## src/rtl/lbp_pkg.sv

```systemverilog
// Shared definitions for the LBP stream engine.
// Holds the FSM state encoding, the 3x3 window neighbour indices and the
// load lengths used by the fetch sequencer, plus a helper that maps an
// LBP code bit position to the window register that feeds it.
package lbp_pkg;

    typedef enum logic [2:0] {
        IDLE    = 3'd0,
        FETCH   = 3'd1,
        TAIL    = 3'd2,
        COMPUTE = 3'd3,
        WRITE   = 3'd4,
        BORDER  = 3'd5,
        DONE    = 3'd6
    } state_e;

    // Window is stored row-major: index = 3*row + col inside the 3x3 block.
    localparam int NB_TL  = 0;
    localparam int NB_T   = 1;
    localparam int NB_TR  = 2;
    localparam int NB_L   = 3;
    localparam int CENTER = 4;
    localparam int NB_R   = 5;
    localparam int NB_BL  = 6;
    localparam int NB_B   = 7;
    localparam int NB_BR  = 8;

    localparam logic [3:0] FULL_LOAD  = 4'd9;
    localparam logic [3:0] SHIFT_LOAD = 4'd3;

    // Code bit b0..b7 -> window index; the center is skipped.
    function automatic int nb_index(input int bit_pos);
        case (bit_pos)
            0:       return NB_TL;
            1:       return NB_T;
            2:       return NB_TR;
            3:       return NB_L;
            4:       return NB_R;
            5:       return NB_BL;
            6:       return NB_B;
            7:       return NB_BR;
            default: return CENTER;
        endcase
    endfunction

endpackage

```

## src/rtl/lbp_stream_engine_if.sv

```systemverilog
// Memory-side bus of the LBP stream engine.
// Groups the gray-frame read port (gray_req/gray_addr/gray_data, data one
// cycle after the request) and the LBP code write port
// (lbp_valid/lbp_addr/lbp_data). master = engine, slave = memory side.
interface lbp_stream_engine_if #(
    parameter int DW = 8,
    parameter int AW = 14
) ();

    logic          gray_req;
    logic [AW-1:0] gray_addr;
    logic [DW-1:0] gray_data;
    logic          lbp_valid;
    logic [AW-1:0] lbp_addr;
    logic [7:0]    lbp_data;

    modport master (
        output gray_req,
        output gray_addr,
        input  gray_data,
        output lbp_valid,
        output lbp_addr,
        output lbp_data
    );

    modport slave (
        input  gray_req,
        input  gray_addr,
        output gray_data,
        input  lbp_valid,
        input  lbp_addr,
        input  lbp_data
    );

endinterface

```

## src/rtl/lbp_code_calc.sv

```systemverilog
// Combinational 3x3 LBP code calculator.
// Ports: win      - 9 window pixels, row-major, center at index 4
//        cfg_bias - bias added to the center before comparison
//        code     - 8-bit LBP code, bit b set iff neighbour >= center + bias
// The threshold is formed in DW+1 bits; a sum beyond the DW range can never
// be reached by a DW-bit neighbour, so such a window yields code 0.
module lbp_code_calc
    import lbp_pkg::*;
#(
    parameter int DW = 8
) (
    input  logic [DW-1:0] win [9],
    input  logic [DW-1:0] cfg_bias,
    output logic [7:0]    code
);

    logic [DW:0] thresh_s;

    // Compare every neighbour against the biased center.
    always_comb begin
        thresh_s = {1'b0, win[CENTER]} + {1'b0, cfg_bias};
        code     = 8'h00;
        for (int b = 0; b < 8; b++) begin
            code[b] = ({1'b0, win[nb_index(b)]} >= thresh_s);
        end
    end

endmodule

```

## src/rtl/lbp_stream_engine.sv

```systemverilog
// 3x3 Local Binary Pattern stream engine.
// Reads an IMG_W x IMG_H gray frame through mem (master side) and writes one
// LBP code per pixel in raster order.
// Ports: clk, reset (async, active-high)
//        gray_ready - frame available (level)
//        cfg_bias   - comparison bias, sampled at frame start
//        cfg_border - 1: border pixels also written with code 0
//        mem        - gray read port + lbp write port
//        finish     - frame complete, held until gray_ready drops
//        busy       - frame in progress
// Column 1 of each row does a full 9-read window load; every other interior
// pixel shifts the window left and reads only the new right column.
module lbp_stream_engine
    import lbp_pkg::*;
#(
    parameter int IMG_W = 128,
    parameter int IMG_H = 128,
    parameter int DW    = 8,
    parameter int AW    = 14
) (
    input  logic                clk,
    input  logic                reset,
    input  logic                gray_ready,
    input  logic [DW-1:0]       cfg_bias,
    input  logic                cfg_border,
    lbp_stream_engine_if.master mem,
    output logic                finish,
    output logic                busy
);

    localparam logic [AW-1:0] ZERO_AW = AW'(0);
    localparam logic [AW-1:0] ONE_AW  = AW'(1);
    localparam logic [AW-1:0] TWO_AW  = AW'(2);
    localparam logic [AW-1:0] W_AW    = AW'(IMG_W);
    localparam logic [AW-1:0] W_LAST  = AW'(IMG_W - 1);
    localparam logic [AW-1:0] W_PEN   = AW'(IMG_W - 2);
    localparam logic [AW-1:0] H_LAST  = AW'(IMG_H - 1);
    localparam logic [AW-1:0] H_PEN   = AW'(IMG_H - 2);

    state_e        state_r, state_next_s;
    logic [AW-1:0] row_r, col_r, row_next_s, col_next_s;
    logic [AW-1:0] adv_row_s, adv_col_s;
    logic          is_last_s, adv_border_s;
    logic [3:0]    fcnt_r, fcnt_next_s, ccnt_r, cap_idx_s, load_len_s;
    logic          full_r, full_next_s, pend_r;
    logic [DW-1:0] bias_r;
    logic          border_r;
    logic [DW-1:0] win_r [9];
    logic [7:0]    code_s;

    logic          req_next_s, valid_next_s, finish_next_s, busy_next_s;
    logic [AW-1:0] dr_s, dc_s, rr_s, cc_s, gaddr_next_s, laddr_next_s;
    logic [7:0]    ldata_next_s;

    logic          gray_req_r, lbp_valid_r, finish_r, busy_r;
    logic [AW-1:0] gray_addr_r, lbp_addr_r;
    logic [7:0]    lbp_data_r;

    lbp_code_calc #(.DW(DW)) u_calc (
        .win      (win_r),
        .cfg_bias (bias_r),
        .code     (code_s)
    );

    // Next pixel in raster order and whether the current one ends the frame.
    always_comb begin
        if (border_r) begin
            is_last_s = (row_r == H_LAST) && (col_r == W_LAST);
            if (col_r == W_LAST) begin
                adv_row_s = row_r + ONE_AW;
                adv_col_s = ZERO_AW;
            end else begin
                adv_row_s = row_r;
                adv_col_s = col_r + ONE_AW;
            end
        end else begin
            is_last_s = (row_r == H_PEN) && (col_r == W_PEN);
            if (col_r == W_PEN) begin
                adv_row_s = row_r + ONE_AW;
                adv_col_s = ONE_AW;
            end else begin
                adv_row_s = row_r;
                adv_col_s = col_r + ONE_AW;
            end
        end
        adv_border_s = (adv_row_s == ZERO_AW) || (adv_row_s == H_LAST) ||
                       (adv_col_s == ZERO_AW) || (adv_col_s == W_LAST);
        load_len_s   = full_r ? FULL_LOAD : SHIFT_LOAD;
    end

    // Next-state and next-counter logic.
    always_comb begin
        state_next_s = state_r;
        row_next_s   = row_r;
        col_next_s   = col_r;
        fcnt_next_s  = fcnt_r;
        full_next_s  = full_r;
        case (state_r)
            IDLE: begin
                if (gray_ready && !finish_r) begin
                    if (cfg_border) begin
                        row_next_s   = ZERO_AW;
                        col_next_s   = ZERO_AW;
                        state_next_s = BORDER;
                    end else begin
                        row_next_s   = ONE_AW;
                        col_next_s   = ONE_AW;
                        fcnt_next_s  = 4'd0;
                        full_next_s  = 1'b1;
                        state_next_s = FETCH;
                    end
                end else begin
                    state_next_s = IDLE;
                end
            end
            FETCH: begin
                if (fcnt_r == load_len_s - 4'd1) begin
                    state_next_s = TAIL;
                end else begin
                    fcnt_next_s = fcnt_r + 4'd1;
                end
            end
            TAIL:    state_next_s = COMPUTE;
            COMPUTE: state_next_s = WRITE;
            WRITE, BORDER: begin
                if (is_last_s) begin
                    state_next_s = DONE;
                end else begin
                    row_next_s = adv_row_s;
                    col_next_s = adv_col_s;
                    if (border_r && adv_border_s) begin
                        state_next_s = BORDER;
                    end else begin
                        state_next_s = FETCH;
                        fcnt_next_s  = 4'd0;
                        full_next_s  = (adv_col_s == ONE_AW);
                    end
                end
            end
            DONE: begin
                if (!gray_ready) begin
                    state_next_s = IDLE;
                end else begin
                    state_next_s = DONE;
                end
            end
            default: state_next_s = IDLE;
        endcase
    end

    // State register.
    always_ff @(posedge clk or posedge reset) begin
        if (reset) begin
            state_r <= IDLE;
        end else begin
            state_r <= state_next_s;
        end
    end

    // Pixel/fetch counters and frame configuration captured at start.
    always_ff @(posedge clk or posedge reset) begin
        if (reset) begin
            row_r    <= ZERO_AW;
            col_r    <= ZERO_AW;
            fcnt_r   <= 4'd0;
            full_r   <= 1'b0;
            bias_r   <= '0;
            border_r <= 1'b0;
        end else begin
            row_r  <= row_next_s;
            col_r  <= col_next_s;
            fcnt_r <= fcnt_next_s;
            full_r <= full_next_s;
            if (state_r == IDLE && state_next_s != IDLE) begin
                bias_r   <= cfg_bias;
                border_r <= cfg_border;
            end
        end
    end

    // Capture slot: full load fills row-major, shift load fills the right column.
    always_comb begin
        if (full_r) begin
            cap_idx_s = ccnt_r;
        end else begin
            cap_idx_s = 4'(ccnt_r * 4'd3 + 4'd2);
        end
    end

    // Window registers: shift on a shift-load start, capture returning data.
    // pend_r marks the cycle in which a previous request's data is on gray_data.
    always_ff @(posedge clk or posedge reset) begin
        if (reset) begin
            pend_r <= 1'b0;
            ccnt_r <= 4'd0;
            for (int i = 0; i < 9; i++) begin
                win_r[i] <= '0;
            end
        end else begin
            pend_r <= gray_req_r;
            if (state_r != FETCH && state_next_s == FETCH) begin
                ccnt_r <= 4'd0;
            end
            if (state_r == WRITE && state_next_s == FETCH && !full_next_s) begin
                for (int r = 0; r < 3; r++) begin
                    win_r[3*r]     <= win_r[3*r + 1];
                    win_r[3*r + 1] <= win_r[3*r + 2];
                end
            end
            if (pend_r) begin
                win_r[cap_idx_s] <= mem.gray_data;
                ccnt_r           <= ccnt_r + 4'd1;
            end
        end
    end

    // Next output values, derived from the upcoming state and pixel.
    always_comb begin
        if (full_next_s) begin
            if (fcnt_next_s < 4'd3) begin
                dr_s = ZERO_AW;
                dc_s = AW'(fcnt_next_s);
            end else if (fcnt_next_s < 4'd6) begin
                dr_s = ONE_AW;
                dc_s = AW'(fcnt_next_s - 4'd3);
            end else begin
                dr_s = TWO_AW;
                dc_s = AW'(fcnt_next_s - 4'd6);
            end
        end else begin
            dr_s = AW'(fcnt_next_s);
            dc_s = TWO_AW;
        end
        rr_s          = row_next_s + dr_s - ONE_AW;
        cc_s          = col_next_s + dc_s - ONE_AW;
        gaddr_next_s  = rr_s * W_AW + cc_s;
        laddr_next_s  = row_next_s * W_AW + col_next_s;
        req_next_s    = (state_next_s == FETCH);
        valid_next_s  = (state_next_s == WRITE) || (state_next_s == BORDER);
        ldata_next_s  = (state_next_s == BORDER) ? 8'h00 : code_s;
        finish_next_s = (state_next_s == DONE);
        busy_next_s   = (state_next_s == FETCH)   || (state_next_s == TAIL)  ||
                        (state_next_s == COMPUTE) || (state_next_s == WRITE) ||
                        (state_next_s == BORDER);
    end

    // Output registers; addresses and data hold while their strobe is low.
    always_ff @(posedge clk or posedge reset) begin
        if (reset) begin
            gray_req_r  <= 1'b0;
            gray_addr_r <= ZERO_AW;
            lbp_valid_r <= 1'b0;
            lbp_addr_r  <= ZERO_AW;
            lbp_data_r  <= 8'h00;
            finish_r    <= 1'b0;
            busy_r      <= 1'b0;
        end else begin
            gray_req_r  <= req_next_s;
            lbp_valid_r <= valid_next_s;
            finish_r    <= finish_next_s;
            busy_r      <= busy_next_s;
            if (req_next_s) begin
                gray_addr_r <= gaddr_next_s;
            end
            if (valid_next_s) begin
                lbp_addr_r <= laddr_next_s;
                lbp_data_r <= ldata_next_s;
            end
        end
    end

    assign mem.gray_req  = gray_req_r;
    assign mem.gray_addr = gray_addr_r;
    assign mem.lbp_valid = lbp_valid_r;
    assign mem.lbp_addr  = lbp_addr_r;
    assign mem.lbp_data  = lbp_data_r;
    assign finish        = finish_r;
    assign busy          = busy_r;

endmodule
```

## src/flat_wrapper.sv

```systemverilog
// flat-port wrapper written by rule: the top's interface ports become plain ports
module lbp_stream_engine_flat import lbp_pkg::*;
#(
    parameter int IMG_W = 128,
    parameter int IMG_H = 128,
    parameter int DW    = 8,
    parameter int AW    = 14
)
  (clk, reset, gray_ready, cfg_bias, cfg_border, finish, busy, mem_gray_req, mem_gray_addr, mem_gray_data, mem_lbp_valid, mem_lbp_addr, mem_lbp_data);
  lbp_stream_engine_if #(.DW(DW), .AW(AW)) mem_i ();
  input  logic clk;
  input  logic reset;
  input  logic gray_ready;
  input  logic [DW-1:0] cfg_bias;
  input  logic cfg_border;
  output logic finish;
  output logic busy;
  output wire logic [$bits(mem_i.gray_req)-1:0] mem_gray_req;
  output wire logic [$bits(mem_i.gray_addr)-1:0] mem_gray_addr;
  input wire logic [$bits(mem_i.gray_data)-1:0] mem_gray_data;
  output wire logic [$bits(mem_i.lbp_valid)-1:0] mem_lbp_valid;
  output wire logic [$bits(mem_i.lbp_addr)-1:0] mem_lbp_addr;
  output wire logic [$bits(mem_i.lbp_data)-1:0] mem_lbp_data;
  assign mem_gray_req = mem_i.gray_req;
  assign mem_gray_addr = mem_i.gray_addr;
  assign mem_i.gray_data = mem_gray_data;
  assign mem_lbp_valid = mem_i.lbp_valid;
  assign mem_lbp_addr = mem_i.lbp_addr;
  assign mem_lbp_data = mem_i.lbp_data;
  lbp_stream_engine #(.IMG_W(IMG_W), .IMG_H(IMG_H), .DW(DW), .AW(AW)) u_core (.clk(clk), .reset(reset), .gray_ready(gray_ready), .cfg_bias(cfg_bias), .cfg_border(cfg_border), .mem(mem_i), .finish(finish), .busy(busy));
endmodule
```

## config.mk

```make
export PLATFORM = ihp-sg13g2
export DESIGN_NAME = lbp_stream_engine_flat
export DESIGN_NICKNAME = d
export VERILOG_FILES = /design/src/rtl/lbp_pkg.sv /design/src/rtl/lbp_stream_engine_if.sv /design/src/rtl/lbp_code_calc.sv /design/src/rtl/lbp_stream_engine.sv /design/src/flat_wrapper.sv
export SDC_FILE = /design/constraint.sdc
export NUM_CORES = 1
export LEC_CHECK = 0
export ABC_AREA = 1
export BUFFER_PORTS_ARGS = -buffer_cell sg13g2_buf_2
export CORE_MARGIN = 17
export CORE_UTILIZATION = 45
export DETAILED_ROUTE_END_ITERATION = 16
export GPL_TIMING_DRIVEN = 0
export PLACE_DENSITY_LB_ADDON = 0.15
export SYNTH_ARGS = -nofsm -noshare
export SYNTH_HDL_FRONTEND = slang
export SYNTH_SLANG_ARGS = --single-unit
```

## constraint.sdc

```tcl
create_clock -name clk -period 4.3 [get_ports clk]
set_input_delay 0.215 -clock clk [delete_from_list [all_inputs] [get_ports clk]]
set_output_delay 0.215 -clock clk [all_outputs]
set_load 0.02 [all_outputs]
```

==> results.py, run 1 <==
metrics = {
    "final_layout": {
        "drive_gt1_frac": 0.102,
        "mostFrequentLayoutCells": "nand2_1 (239), inv_1 (209), dfrbpq_1 (161)",
        "n_antenna_cell": 0,
        "layout_commonest_cell": "nand2_1",
        "fillers": 2384,
        "final_net_count": 1641,
        "syn_to_final_growth_pct": 15.4,
        "fin_util": 0.528,
    },
    "drt": {
        "drc": 0,
        "wl_um": 40900,
        "drtAntennaViolNets": 0,
        "wl_per_cell_um": 25.2,
        "post_drt_via_cell_ratio": 6.11,
        "drt_iter0_drc": 526,
        "first_pass_iters": 5,
        "vias": 9909,
    },
    "clock_network": {
        "clk_pin_slew_worst_paths_ps": 30,
        "clock_latency_ps": 380,
        "cts_tree": "done",
        "tritoncts.num_buffers": 49,
        "cts.sinks": 162,
        "clk_path_buf_depth": 3,
        "root_buffer": "buf_8",
        "cts.htree.levels": 5,
    },
    "placement": {
        "io_buffers": 51,
        "routabilityCongestion": 0.494,
        "hpwl_um": 32000,
        "pre_cts_slack_ps": 60.7,
    },
    "timing": {
        "grt_setup_unrepaired": "true",
        "final_hold_viol_count": 0,
        "finalSetupViolCount": 0,
        "worst_clock_skew_ps": 11.5,
        "fin_crit_sh": 0.946,
        "maxSlewViolCount": 0,
        "setup_tns_ps": 0,
        "drv_fanout": 1,
        "fin_ws_ps": 232,
        "fmax_mhz": 246,
        "relSlewSlack": 0.795,
        "worst_slew_pin_slew_ps": 513,
        "period_minus_slack_ps": 4070,
    },
    "worst_setup_path": {
        "crit_top_cell": "buf_1",
        "max_stage_delay_ps": 190,
        "cp.required_ps": 4550,
        "cp_num_buf_inv": 19,
        "end_kind": "flop",
        "crit_family": "simple AND/OR/NAND/NOR gates",
        "critPathKind": "reg2reg",
        "crit_fanout": 6,
        "critPathLaunchType": "flop",
        "rrSetupSlack_ps": 230,
        "worstPathArrival_ps": 4320,
        "cp_slowest_cell": "dfrbpq_2",
    },
    "floorplan": {
        "die_h_um": 237,
        "tap_cells": 0,
        "die_w_um": 237,
        "core_area_um2": 40600,
        "start_util": 0.457,
        "num_rows": 53,
        "ios": 60,
        "die_area_um2": 56200,
    },
    "synth": {
        "yosysUniqueCellTypes": 32,
        "synth_top_flop_cell": "dfrbpq_1",
        "ys_warn_count": 1,
        "syn_nets": 1431,
        "synth_area_um2": 18600,
        "ys_seq_area_frac": 0.428,
        "syn_avg_cell_area_um2": 13.1,
        "syn_inst": 1411,
        "synth_area_leader_cell": "dfrbpq_1",
        "netlist_top_cells_area": "dfrbpq_1 (43%), nand2_1 (9.6%), o21ai_1 (7.7%)",
        "synth-seq-cells": 162,
        "synth_top_area_frac": 0.428,
    },
    "global_route": {
        "grt_pass1_wl_um": 63600,
        "grt_pass1_vias": 9907,
        "grt_util_all_layers": 0.0962,
        "grt_max_degree": 17,
        "antenna_found_initial": 0,
        "overflow": 0,
    },
    "run_status": {
        "outcome": "complete, but fails checks",
        "failed_checks": "fanout limit",
    },
    "min_path": {
        "hp-class": "in2reg",
    },
    "job": {
        "maxCapViolations": 0,
    },
}
## cell usage after synthesis (7+ instances only)
cell type	count
dfrbpq_1	162
nand2_1	246
a21oi_1	108
o21ai_1	158
a22oi_1	23
nand2_2	22
xnor2_1	55
nand3_1	65
buf_1	41
nor2_1	139
nand4_1	7
a221oi_1	15
nor2b_1	20
nand2b_1	20
nor3_1	48
inv_1	207
xor2_1	19
## logic make-up (layout without fill, tap and decap cells)
kind of cell           count (synthesis)  in the layout  share of synthesized area
multiplexers                           6              6                    0.00587
AO/OA/AOI/OAI                        309            309                      0.159
AND/OR/NAND/NOR                      599            599                      0.262
XOR/XNOR                              74             74                     0.0579
flip-flops                           162            162                      0.428
buffers and inverters                261            471                     0.0880
## layer usage
metal / wire length (µm) / vias up / track usage
Metal1: - / 5117 / -
Metal2: 21800 / 4586 / 0.237
Metal3: 18100 / 204 / 0.155
Metal4: 1060 / 2 / 0.000620
Metal5: 6 / - / 0
## through the flow
stage | std cells | hold slack, ps | cell area, µm²
floorplan | 1411 | 251 | 18600
global placement | 1462 | 197 | 19000
detailed placement | 1522 | 203 | 19500
CTS | 1574 | 13.4 | 21000
global route | 1621 | 10.4 | 21400
finish | 1621 | 27.8 | 21400
## sequential cells by signal (all words and copies together), names as in the netlist, 4 cells and up
signal and flops:
u_core.mem.lbp_data 8, u_core.ccnt_r 4, u_core.col_r 14, u_core.mem.lbp_addr 14
u_core.fcnt_r 4, u_core.row_r 14, u_core.win_r 72, u_core.mem.gray_addr 14
u_core.bias_r 8
## cell type report
cell class / count / area [µm²] / share of cell area
multi-input combinational: 988 / 9060 / 0.423
sequential: 162 / 7940 / 0.371
clock buffer: 49 / 1500 / 0.0702
timing repair buffer: 159 / 1270 / 0.0593
inverter: 211 / 1160 / 0.0541
buffer: 50 / 477 / 0.0223
clock inverter: 2 / 10.9 / 0.000508
## repair_timing
action                                  in CTS  in global routing
hold endpoints to repair                     1                  0
gates resized for setup                      0                 21
hold buffers                                 1                  0
setup buffers                                0                 48
endpoints found under the setup margin       0                  5
## worst min-delay path: stages
cell and delay, ps:
buf_2 60, nand2_1 40, o21ai_1 40
## final timing paths
path,startpoint,end,depth (start not counted)
worst min register to register,u_core.mem.gray_req,u_core.pend_r,0
max in group asynchronous,reset,u_core.win_r[34],6
worst min-delay path,cfg_bias[3],u_core.bias_r[3],3
min in group asynchronous,reset,u_core.mem.gray_addr[12],4
worst max-delay path,u_core.col_r[0],u_core.mem.gray_addr[13],45
worst max register to register,u_core.col_r[0],u_core.mem.gray_addr[13],45
Power of run 1 is not shown: default switching activity piles up to over one toggle a cycle in this logic, so the estimate is an artifact.
==> run 2, diff against run 1 <==
CORE_UTILIZATION = 40   (was 45)
==> run 2 against run 1 <==
Compared with the run above:
- the flow still finishes with violations (fanout limit)
- first-iteration DRC count grew 15%
- fmax grew 0.30%
- hold slack is essentially flat
- count of clock-buffer cells in the layout is the same
- largest cell class unchanged
- routed wire length grew 4.9%
- sequential cell count is the same
- setup slack gained 12 ps
==> results.py, run 2 (same netlist as run 1, synthesis figures left out) <==
metrics = {
    "run_status": {
        "outcome": "complete, but fails checks",
        "failed_checks": "fanout limit",
    },
    "placement": {
        "routabilityCongestion": 0.493,
        "io_buffers": 51,
        "hpwl_um": 33300,
        "pre_cts_slack_ps": 40.5,
        "placed_area_um2": 19500,
    },
    "clock_network": {
        "cts.htree.levels": 5,
        "cts_tree": "done",
        "clock_latency_ps": 370,
        "cts.sinks": 162,
        "clk_path_buf_depth": 3,
        "root_buffer": "buf_8",
        "tritoncts.num_buffers": 49,
        "clk_pin_slew_worst_paths_ps": 30,
    },
    "worst_setup_path": {
        "crit_family": "simple AND/OR/NAND/NOR gates",
        "end_kind": "flop",
        "cp_slowest_cell": "dfrbpq_2",
        "cp_num_buf_inv": 5,
        "rrSetupSlack_ps": 240,
        "worstPathArrival_ps": 4310,
        "crit_top_cell": "nand2_2",
        "crit_fanout": 8,
        "critPathLaunchType": "flop",
        "max_stage_delay_ps": 220,
        "r2r-start": "u_core.col_r[0]",
        "critPathKind": "reg2reg",
        "cp.required_ps": 4550,
        "ff2ff_path_depth": 43,
        "timing.rr.end": "u_core.mem.gray_addr[13]",
    },
    "floorplan": {
        "start_util": 0.408,
        "core_area_um2": 45500,
        "num_rows": 56,
        "ios": 60,
        "tap_cells": 0,
        "die_w_um": 249,
        "die_h_um": 249,
        "die_area_um2": 62200,
    },
    "timing": {
        "final_hold_viol_count": 0,
        "worst_clock_skew_ps": 5.29,
        "fmax_mhz": 247,
        "period_minus_slack_ps": 4060,
        "finalSetupViolCount": 0,
        "relSlewSlack": 0.799,
        "fin_crit_sh": 0.943,
        "worst_slew_pin_slew_ps": 505,
        "hold_slack_ps": 27.8,
        "maxSlewViolCount": 0,
        "fin_ws_ps": 244,
        "drv_fanout": 1,
    },
    "drt": {
        "post_drt_via_cell_ratio": 6.11,
        "first_pass_iters": 5,
        "drt_iter0_drc": 604,
        "wl_per_cell_um": 26.7,
        "vias": 9851,
        "wl_um": 42900,
        "drc": 0,
        "drtAntennaViolNets": 0,
    },
    "final_layout": {
        "n_antenna_cell": 0,
        "syn_to_final_growth_pct": 15.0,
        "final_net_count": 1631,
        "final_area_um2": 21300,
        "layout_commonest_cell": "nand2_1",
        "regMostFlops": "u_core.win_r",
        "mostFrequentLayoutCells": "nand2_1 (239), inv_1 (207), dfrbpq_1 (161)",
        "drive_gt1_frac": 0.103,
        "largest_register_ffs": 72,
        "fin_util": 0.469,
    },
    "job": {
        "maxCapViolations": 0,
    },
    "min_path": {
        "hold_path_depth": 3,
        "min_from": "cfg_bias[5]",
        "hp-class": "in2reg",
        "min_to": "u_core.bias_r[5]",
    },
    "global_route": {
        "grt_pass1_vias": 9574,
        "antenna_found_initial": 0,
        "grt_pass1_wl_um": 65000,
        "grt_util_all_layers": 0.0905,
        "overflow": 0,
        "grt_max_degree": 17,
    },
}
run 2: repair_timing:
action / 4_1_cts / 5_1_grt
gates resized for setup: 0 / 23
endpoints found under the setup margin: 0 / 4
hold buffers: 2 / 0
setup buffers: 0 / 36
hold endpoints to repair: 2 / 0
run 2: worst max-delay path by stage:
stage / startpoint / endpoint / slack [ps] / cells after the start
finish: u_core.col_r[0] / u_core.mem.gray_addr[13] / 240 / 43
global route: u_core.col_r[0] / u_core.mem.gray_addr[13] / -60 / 39
CTS: u_core.col_r[0] / u_core.mem.gray_addr[13] / 10 / 37
detailed placement: u_core.col_r[0] / u_core.mem.gray_addr[13] / 40 / 37
global placement: reset / u_core.bias_r[3] / -250 / 2
floorplan: u_core.col_r[0] / u_core.mem.gray_addr[13] / 960 / 37
run 2: tightest hold or removal path, delay by kind of cell:
kind,cells,cell delay (ps)
AO/OA/AOI/OAI,1,40
buffers and inverters,1,60
AND/OR/NAND/NOR,1,40
run 2: final cells by class:
| cell class | instances | area [µm²] |
|---|---|---|
| plain buffers | 49 | 454 |
| multi-input cells | 988 | 9050 |
| inverters | 211 | 1160 |
| flip-flops and latches | 162 | 7940 |
| fillers | 2806 | 24200 |
| repair buffers | 150 | 1220 |
| clock buffers | 49 | 1500 |
| clock inverters | 2 | 10.9 |
run 2: per-layer routing:
metal	vias up	part of all wire	wire, µm	GRT usage
Metal3	229	0.44	19000	0.146
Metal1	5105	-	-	-
Metal5	-	0	0	0
Metal4	0	0.033	1420	0
Metal2	4517	0.52	22500	0.223
run 2: per-stage QoR:
step / TNS [ps] / cells
after global routing: -96.3 / 1611
final: 0 / 1611
after detailed placement: 0 / 1523
after floorplan: 0 / 1411
after global placement: -28260 / 1462
after CTS: 0 / 1576
Power of run 2 is left out for the same reason.
==> run 3, diff against run 2 <==
==> constraint.sdc (replaced) <==
create_clock -name clk -period 4.3 [get_ports clk]
set_input_delay 0.43 -clock clk [delete_from_list [all_inputs] [get_ports clk]]
set_output_delay 0.43 -clock clk [all_outputs]
set_load 0.02 [all_outputs]
==> run 3 against run 2 <==
Compared with the run above:
- the run still ends with fanout limit unresolved
- routed wire length fell by 0.12%
- core utilization decreased by 0.072 points
- critical path depth is the same
- critical endpoint unchanged
- count of clock-buffer cells in the layout did not move
==> results.py, run 3 (same netlist as run 1, synthesis figures left out) <==
metrics = {
    "run_status": {
        "outcome": "complete, but fails checks",
        "failed_checks": "fanout limit",
    },
    "final_layout": {
        "layout_commonest_cell": "nand2_1",
        "final_net_count": 1629,
        "n_antenna_cell": 0,
        "fillers": 2810,
        "syn_to_final_growth_pct": 14.8,
        "largest_register_ffs": 72,
        "fin_util": 0.468,
        "multi_input_area_um2": 9050,
        "drive_gt1_frac": 0.103,
        "ff_latch_area_um2": 7940,
        "mostFrequentLayoutCells": "nand2_1 (239), inv_1 (207), dfrbpq_1 (161)",
        "regMostFlops": "u_core.win_r",
        "final_cells": 1609,
        "final_area_um2": 21300,
    },
    "worst_setup_path": {
        "ff2ff_path_depth": 43,
        "end_kind": "flop",
        "crit_fanout": 8,
        "crit_top_cell": "nand2_2",
        "cp.required_ps": 4550,
        "max_stage_delay_ps": 220,
        "critPathKind": "reg2reg",
        "cp_slowest_cell": "dfrbpq_2",
        "worstPathArrival_ps": 4320,
        "critPathLaunchType": "flop",
    },
    "min_path": {
        "hp-class": "reg2reg",
        "hold_path_depth": 0,
    },
    "clock_network": {
        "cts_tree": "done",
        "clk_path_buf_depth": 3,
        "clk_pin_slew_worst_paths_ps": 30,
        "tritoncts.num_buffers": 49,
        "cts.htree.levels": 5,
        "clock_latency_ps": 370,
        "postCtsHoldBufs": 0,
        "root_buffer": "buf_8",
        "cts.sinks": 162,
    },
    "drt": {
        "drt_iter0_drc": 587,
        "drtAntennaViolNets": 0,
        "wl_per_cell_um": 26.7,
        "vias": 9812,
        "drc": 0,
        "first_pass_iters": 4,
        "wl_um": 42900,
        "post_drt_via_cell_ratio": 6.10,
    },
    "floorplan": {
        "core_area_um2": 45500,
        "num_rows": 56,
        "ios": 60,
        "tap_cells": 0,
        "start_util": 0.408,
        "die_area_um2": 62200,
        "die_w_um": 249,
        "die_h_um": 249,
    },
    "timing": {
        "drv_fanout": 1,
        "final_hold_viol_count": 0,
        "worst_clock_skew_ps": 5.38,
        "relSlewSlack": 0.801,
        "finalSetupViolCount": 0,
        "fmax_mhz": 246,
        "worst_slew_pin_slew_ps": 500,
        "fin_crit_sh": 0.945,
        "maxSlewViolCount": 0,
        "period_minus_slack_ps": 4060,
        "setup_tns_ps": 0,
    },
    "job": {
        "maxCapViolations": 0,
    },
    "placement": {
        "hpwl_um": 33300,
        "routabilityCongestion": 0.493,
        "dp.cells": 1523,
        "placed_area_um2": 19500,
        "io_buffers": 51,
    },
    "global_route": {
        "antenna_found_initial": 0,
        "overflow": 0,
        "grt_max_degree": 17,
        "grt_util_all_layers": 0.0904,
        "grt_pass1_wl_um": 64900,
        "grt_pass1_vias": 9562,
    },
}
==> run 3: changes by cell type in the layout (fill, tap and decap cells not counted), sizes merged <==
| cell | previous run | this run |
|---|---|---|
| dlygate4sd3 | 2 | 0 |
==> run 3: critical path, delay by kind of cell, from the launching register on <==
family | cells | cell delay [ps]
AND/OR/NAND/NOR | 31 | 2270
XOR/XNOR | 5 | 790
buffers and inverters | 5 | 420
AO/OA/AOI/OAI | 2 | 230
flip-flops | 1 | 220
==> run 3: routing by layer <==
metal / GRT usage / vias up / routed length, µm
Metal5: 0 / - / 0
Metal4: 0 / 0 / 1350
Metal3: 0.146 / 208 / 19000
Metal2: 0.223 / 4501 / 22500
Metal1: - / 5103 / -
==> run 3: worst paths after layout <==
check	startpoint	to	slack, ps
min in group asynchronous	reset	u_core.pend_r	640
worst min register to register	u_core.mem.gray_req	u_core.pend_r	200
worst max register to register	u_core.col_r[0]	u_core.mem.gray_addr[13]	240
worst max-delay path	u_core.col_r[0]	u_core.mem.gray_addr[13]	240
worst min-delay path	u_core.mem.gray_req	u_core.pend_r	200
max in group asynchronous	reset	u_core.win_r[40]	2880
==> run 3: repair_timing <==
item / in CTS / in global routing
resized for setup: 0 / 23
setup buffers: 0 / 36
endpoints found under the setup margin: 0 / 4
==> run 3: area by class of cell <==
type | instances | share of cell area
Multi-Input combinational cell | 988 | 0.425
Inverter | 211 | 0.0544
Timing Repair Buffer | 148 | 0.0557
Buffer | 49 | 0.0213
Clock buffer | 49 | 0.0706
Clock inverter | 2 | 0.000511
Sequential cell | 162 | 0.373
==> run 3: stage by stage <==
stage | hold WS (ps) | worst slack (ps)
2_1_floorplan | 251 | 906
3_3_place_gp | 196 | -460
4_1_cts | 203 | 12.5
3_5_place_dp | 199 | 40.5
5_1_grt | 204 | -60.1
6_report | 205 | 237
Power of run 3 is left out for the same reason.
